File: config.mk
export PLATFORM = ihp-sg13g2
export DESIGN_NAME = ca_word_sampler
export DESIGN_NICKNAME = d
export VERILOG_FILES = /design/src/rtl/ca_word_sampler.sv
export SDC_FILE = /design/constraint.sdc
export NUM_CORES = 1
export LEC_CHECK = 0
export ABC_AREA = 1
export BUFFER_PORTS_ARGS = -buffer_cell sg13g2_buf_2
export CAP_MARGIN = 20
export CORE_MARGIN = 20
export CORE_UTILIZATION = 50
export CTS_CLUSTER_SIZE = 6
export DETAILED_ROUTE_END_ITERATION = 12
export PLACE_DENSITY = 0.79
export SETUP_SLACK_MARGIN = 0.05
export SLEW_MARGIN = 20
export SYNTH_ARGS = -nofsm -noshare
export SYNTH_HDL_FRONTEND = slang
export SYNTH_SLANG_ARGS = --single-unit
File: constraint.sdc
create_clock -name clk -period 1.9 [get_ports clk]
set_input_delay 0.095 -clock clk [delete_from_list [all_inputs] [get_ports clk]]
set_output_delay 0.095 -clock clk [all_outputs]
set_load 0.02 [all_outputs]
File: src/rtl/ca_word_sampler.sv
// ca_word_sampler: drives an external cellular automaton (seed load + step
// enable) and assembles OUT_WIDTH-bit words from one of its cells. After every
// seed load a fixed number of CA steps is discarded, then bits are collected
// MSB-first and handed out on a valid/ready interface. All outputs registered.
module ca_word_sampler #(
    parameter int                  CA_WIDTH     = 16,
    parameter int                  OUT_WIDTH    = 32,
    parameter int                  TAP          = CA_WIDTH / 2,
    parameter int                  WARMUP       = 8,
    parameter logic [CA_WIDTH-1:0] DEFAULT_SEED = {(CA_WIDTH / 2){2'b01}}
) (
    input  logic                 clk,
    input  logic                 rst,
    input  logic                 seed_load,
    input  logic [CA_WIDTH-1:0]  seed,
    input  logic [CA_WIDTH-1:0]  ca_state,
    output logic                 ca_load,
    output logic [CA_WIDTH-1:0]  ca_set,
    output logic                 ca_ce,
    output logic [OUT_WIDTH-1:0] out_data,
    output logic                 out_valid,
    input  logic                 out_ready,
    output logic                 busy,
    output logic [15:0]          word_count
);

    // Bit counter must be able to hold OUT_WIDTH itself (value while in HOLD).
    localparam int BW = $clog2(OUT_WIDTH + 1);

    typedef enum logic [1:0] {
        S_SEED,
        S_WARMUP,
        S_COLLECT,
        S_HOLD
    } state_t;

    state_t               state_reg;
    logic                 reseed_reg;
    logic [7:0]           warm_cnt_reg;
    logic [BW-1:0]        bit_cnt_reg;
    logic [OUT_WIDTH-1:0] shift_reg;
    logic [OUT_WIDTH-1:0] shift_next;

    // Shift register with the pre-step tap value appended at the LSB, so the
    // earliest sampled bit migrates up to the MSB of the finished word.
    always_comb begin
        shift_next    = shift_reg << 1;
        shift_next[0] = ca_state[TAP];
    end

    // Main sequencer: reset, then reseed requests, then the per-state work.
    // Every output is assigned here so none of them is combinational.
    always_ff @(posedge clk) begin
        if (rst) begin
            state_reg    <= S_SEED;
            // Reset itself is followed by one genuine SEED cycle, so the
            // reset-to-first-word timing matches reseed-to-first-word timing.
            reseed_reg   <= 1'b1;
            warm_cnt_reg <= '0;
            bit_cnt_reg  <= '0;
            shift_reg    <= '0;
            ca_load      <= 1'b1;
            ca_set       <= DEFAULT_SEED;
            ca_ce        <= 1'b0;
            out_valid    <= 1'b0;
            out_data     <= '0;
            word_count   <= '0;
            busy         <= 1'b1;
        end else if (seed_load) begin
            // Reseeding wins over everything, including a pending handshake;
            // any partially assembled or waiting word is abandoned.
            state_reg    <= S_SEED;
            reseed_reg   <= 1'b0;
            warm_cnt_reg <= '0;
            bit_cnt_reg  <= '0;
            shift_reg    <= '0;
            ca_load      <= 1'b1;
            ca_set       <= (seed == '0) ? DEFAULT_SEED : seed;
            ca_ce        <= 1'b0;
            out_valid    <= 1'b0;
            busy         <= 1'b1;
        end else begin
            case (state_reg)
                S_SEED: begin
                    if (reseed_reg) begin
                        // First cycle after reset: keep presenting the seed.
                        reseed_reg <= 1'b0;
                    end else if (WARMUP == 0) begin
                        state_reg   <= S_COLLECT;
                        bit_cnt_reg <= '0;
                        ca_load     <= 1'b0;
                        ca_ce       <= 1'b1;
                    end else begin
                        state_reg    <= S_WARMUP;
                        warm_cnt_reg <= 8'(WARMUP);
                        ca_load      <= 1'b0;
                        ca_ce        <= 1'b1;
                    end
                end
                S_WARMUP: begin
                    // CA keeps stepping; leave after the last discarded step.
                    warm_cnt_reg <= warm_cnt_reg - 8'd1;
                    if (warm_cnt_reg == 8'd1) begin
                        state_reg   <= S_COLLECT;
                        bit_cnt_reg <= '0;
                    end
                end
                S_COLLECT: begin
                    shift_reg   <= shift_next;
                    bit_cnt_reg <= bit_cnt_reg + 1'b1;
                    if (bit_cnt_reg == BW'(OUT_WIDTH - 1)) begin
                        state_reg <= S_HOLD;
                        out_data  <= shift_next;
                        out_valid <= 1'b1;
                        ca_ce     <= 1'b0;
                        busy      <= 1'b0;
                    end
                end
                S_HOLD: begin
                    // CA is frozen here, so the next word continues the
                    // trajectory exactly where this one stopped.
                    if (out_ready) begin
                        state_reg   <= S_COLLECT;
                        bit_cnt_reg <= '0;
                        word_count  <= word_count + 16'd1;
                        out_valid   <= 1'b0;
                        ca_ce       <= 1'b1;
                        busy        <= 1'b1;
                    end
                end
                default: begin
                    state_reg <= S_SEED;
                    ca_load   <= 1'b1;
                    ca_ce     <= 1'b0;
                    out_valid <= 1'b0;
                    busy      <= 1'b1;
                end
            endcase
        end
    end

endmodule

==> metrics.csv <==
stage,metric,value,unit
setup_path,cp_max_fo,5,
synth,yosysWarnings,1,
setup_path,r2r_cells,9,
sta,tightest_slew,310.0,ps
setup_path,crit_path_end,word_count[15],
run_status,status,finished with violations,
synth,synth_cell_types,26,
floorplan,dieArea,30670,um2
drt,via_per_inst,5.043,
power_and_ir_drop,p_leak,430.6,nW
job,cap_viol_max_count,0,
setup_path,r2r-end,word_count[15],
sta,slew_headroom,87.63,%
drt,drt-total-wl,16.79,mm
clocking,tritoncts,built,
sta,post-route-min-period,1599,ps
placement,dpl.hpwl,12.17,mm
global_routing,grt_pass1_vias,4379,
placement,place_area,10850,um2
sta,tns,0,ps
sta,rsz0062_at_grt,no,
floorplan,num_io_pins,104,
clocking,clkSlewWorstSetupHoldPaths,30,ps
global_routing,grt_max_degree,17,
finish,layout-drive-gt1-share,17.32,%
global_routing,grt_pass1_wl,27.30,mm
global_routing,overflow,0,
sta,slew_violations,0,
setup_path,cp-end-kind,flip-flop,
placement,gp_congestion,0.5659,
finish,layout_common_cells,"inv_1, dfrbpq_1, tiehi, buf_2, o21ai_1",
finish,nets,869,
setup_path,crit_path_start_kind,flip-flop,
setup_path,reg2reg_from,state_reg[0],
floorplan,die_w,175.1,um
synth,synth_seq_cells,116,
power_and_ir_drop,ir_drop,6684,uV
synth,syn-cell-area,9128,um2
finish,final_cell_area,12100,um2
floorplan,initial_utilization,51.15,%
setup_path,crit_path_start,state_reg[0],
placement,io_buffers,88,
drt,antenna_left,0,
clocking,clockBufferDepth,3,
sta,drv_fanout,1,
floorplan,die_h,175.1,um
drt,avgRoutedWirePerCell,19.92,um
setup_path,critPathRequiredTime,2200,ps
drt,drtIter0Drc,155,
sta,finalCritPeriodShare,84.13,%
drt,vias,4251,
clocking,cts_root_buffer,buf_4,
finish,syn_to_final_growth,32.52,%
finish,n_antenna_cell,0,
global_routing,track_usage,7.582,%
synth,syn_inst,547,
synth,synth.avg_cell_area,16.69,um2
setup_path,r2r_slack,300,ps
run_status,violations,fanout limit,
floorplan,rows,35,
finish,largest_reg_flops,32,
synth,yosysSeqAreaShare,62.26,%
min_path,hold_class,input pin to flip-flop,
drt,dr.pass1.iters,4,
drt,drc,0,
clocking,cts.sinks,116,
floorplan,tap_cells,0,
sta,hold_viol,0,
sta,fmax,625.6,MHz
sta,setup_viol,0,
setup_path,path_class,flip-flop to flip-flop,
floorplan,core_area,17840,um2
clocking,cts_buffers,49,
clocking,post_cts_resize_count,0,
clocking,clkLatencyLatePin,420,ps
power_and_ir_drop,p_per_area,458.7,nW/um2
clocking,cts.htree.levels,5,
setup_path,crit_arrival,1900,ps
min_path,hp-start,out_ready,
global_routing,antenna_found_initial,0,
sta,fin_skew,8.933,ps
==> repair_timing <==
item | 4_1_cts | 5_1_grt
hold buffers | 20 | 0
hold endpoints to repair | 21 | 0
setup buffers | 0 | 0
==> critical path: stages (launching register included) <==
cell	delay, ps
dfrbpq_1	230
nand2_2	90
nor3_2	140
nand4_1	200
nor3_2	180
nand4_1	250
nor3_2	180
nand2_2	90
nand2b_2	40
nor2b_2	90
==> through the flow <==
| stage | cells | utilization, % | worst slack, ps | hold slack [ps] | total power [mW] |
|---|---|---|---|---|---|
| 3_3_place_gp | 762 | 60.79 | 331.1 | 270.2 | 3.532 |
| 5_1_grt | 843 | 67.79 | 81.16 | 23.71 | 5.728 |
| 3_5_place_dp | 762 | 60.79 | 283.1 | 273.2 | 3.539 |
| 6_report | 843 | 67.79 | 301.4 | 26.60 | 5.549 |
| 4_1_cts | 843 | 67.79 | 277.6 | 20.02 | 5.565 |
| 2_1_floorplan | 662 | - | 512.0 | 194.4 | 3.475 |
==> logic make-up after synthesis <==
kind of cell | after synthesis | share of synthesized area (%)
flops | 116 | 62.26
compound gates | 172 | 17.31
buf+inv | 132 | 8.508
simple gates | 126 | 11.85
other cells | 1 | 0.07951
==> metal layers <==
layer / up-vias / track usage, % / share of wire (%) / wire length [um]
Metal1: 2345 / - / - / -
Metal3: 69 / 10.87 / 40 / 6739
Metal2: 1837 / 20.65 / 58 / 9668
Metal5: - / 0 / 0 / 0
Metal4: 0 / 0 / 2.3 / 386
==> area by class of cell <==
class                      count  area [um2]
sequential                   116        5683
tie                          116       841.9
clock inverter                12       65.32
inverter                     104       566.1
timing repair buffer         148        1422
clock buffer                  49       856.4
fill                         862        5748
multi-input combinational    298        2662
==> worst min path at each step <==
stage	cells past startpoint	end	slack [ps]
after floorplan	2	shift_reg[0]	190
after global placement	3	ca_set[15]	270
after detailed placement	3	ca_set[7]	270
after CTS	4	busy	20
after global routing	4	busy	20
final	4	busy	30
==> report_power, final <==
part           internal, mW  total (mW)  switching, mW
clock                  1.27        2.01          0.745
combinational        0.0746       0.205          0.130
sequential             3.32        3.33         0.0140
total                  4.66        5.55          0.890
==> cells in the mapped netlist, drive strengths merged <==
master	count	area [um2]
dfrbpq	116	5683
inv	104	566.1
o21ai	82	743.9
a21oi	80	725.8
nor2	44	323.0
nand2	30	225.0
buf	28	210.5
nor3	24	239.5
a22oi	9	97.64
nor2b	6	58.06
nor4	6	65.32
nand3	5	45.36
nand2b	3	32.66
and2	2	18.14
nand3b	2	25.40
nand4	2	21.77
a21o	1	12.70
and3	1	12.70
and4	1	14.52
tiehi	1	7.258
(Power assumes the default switching activity.)
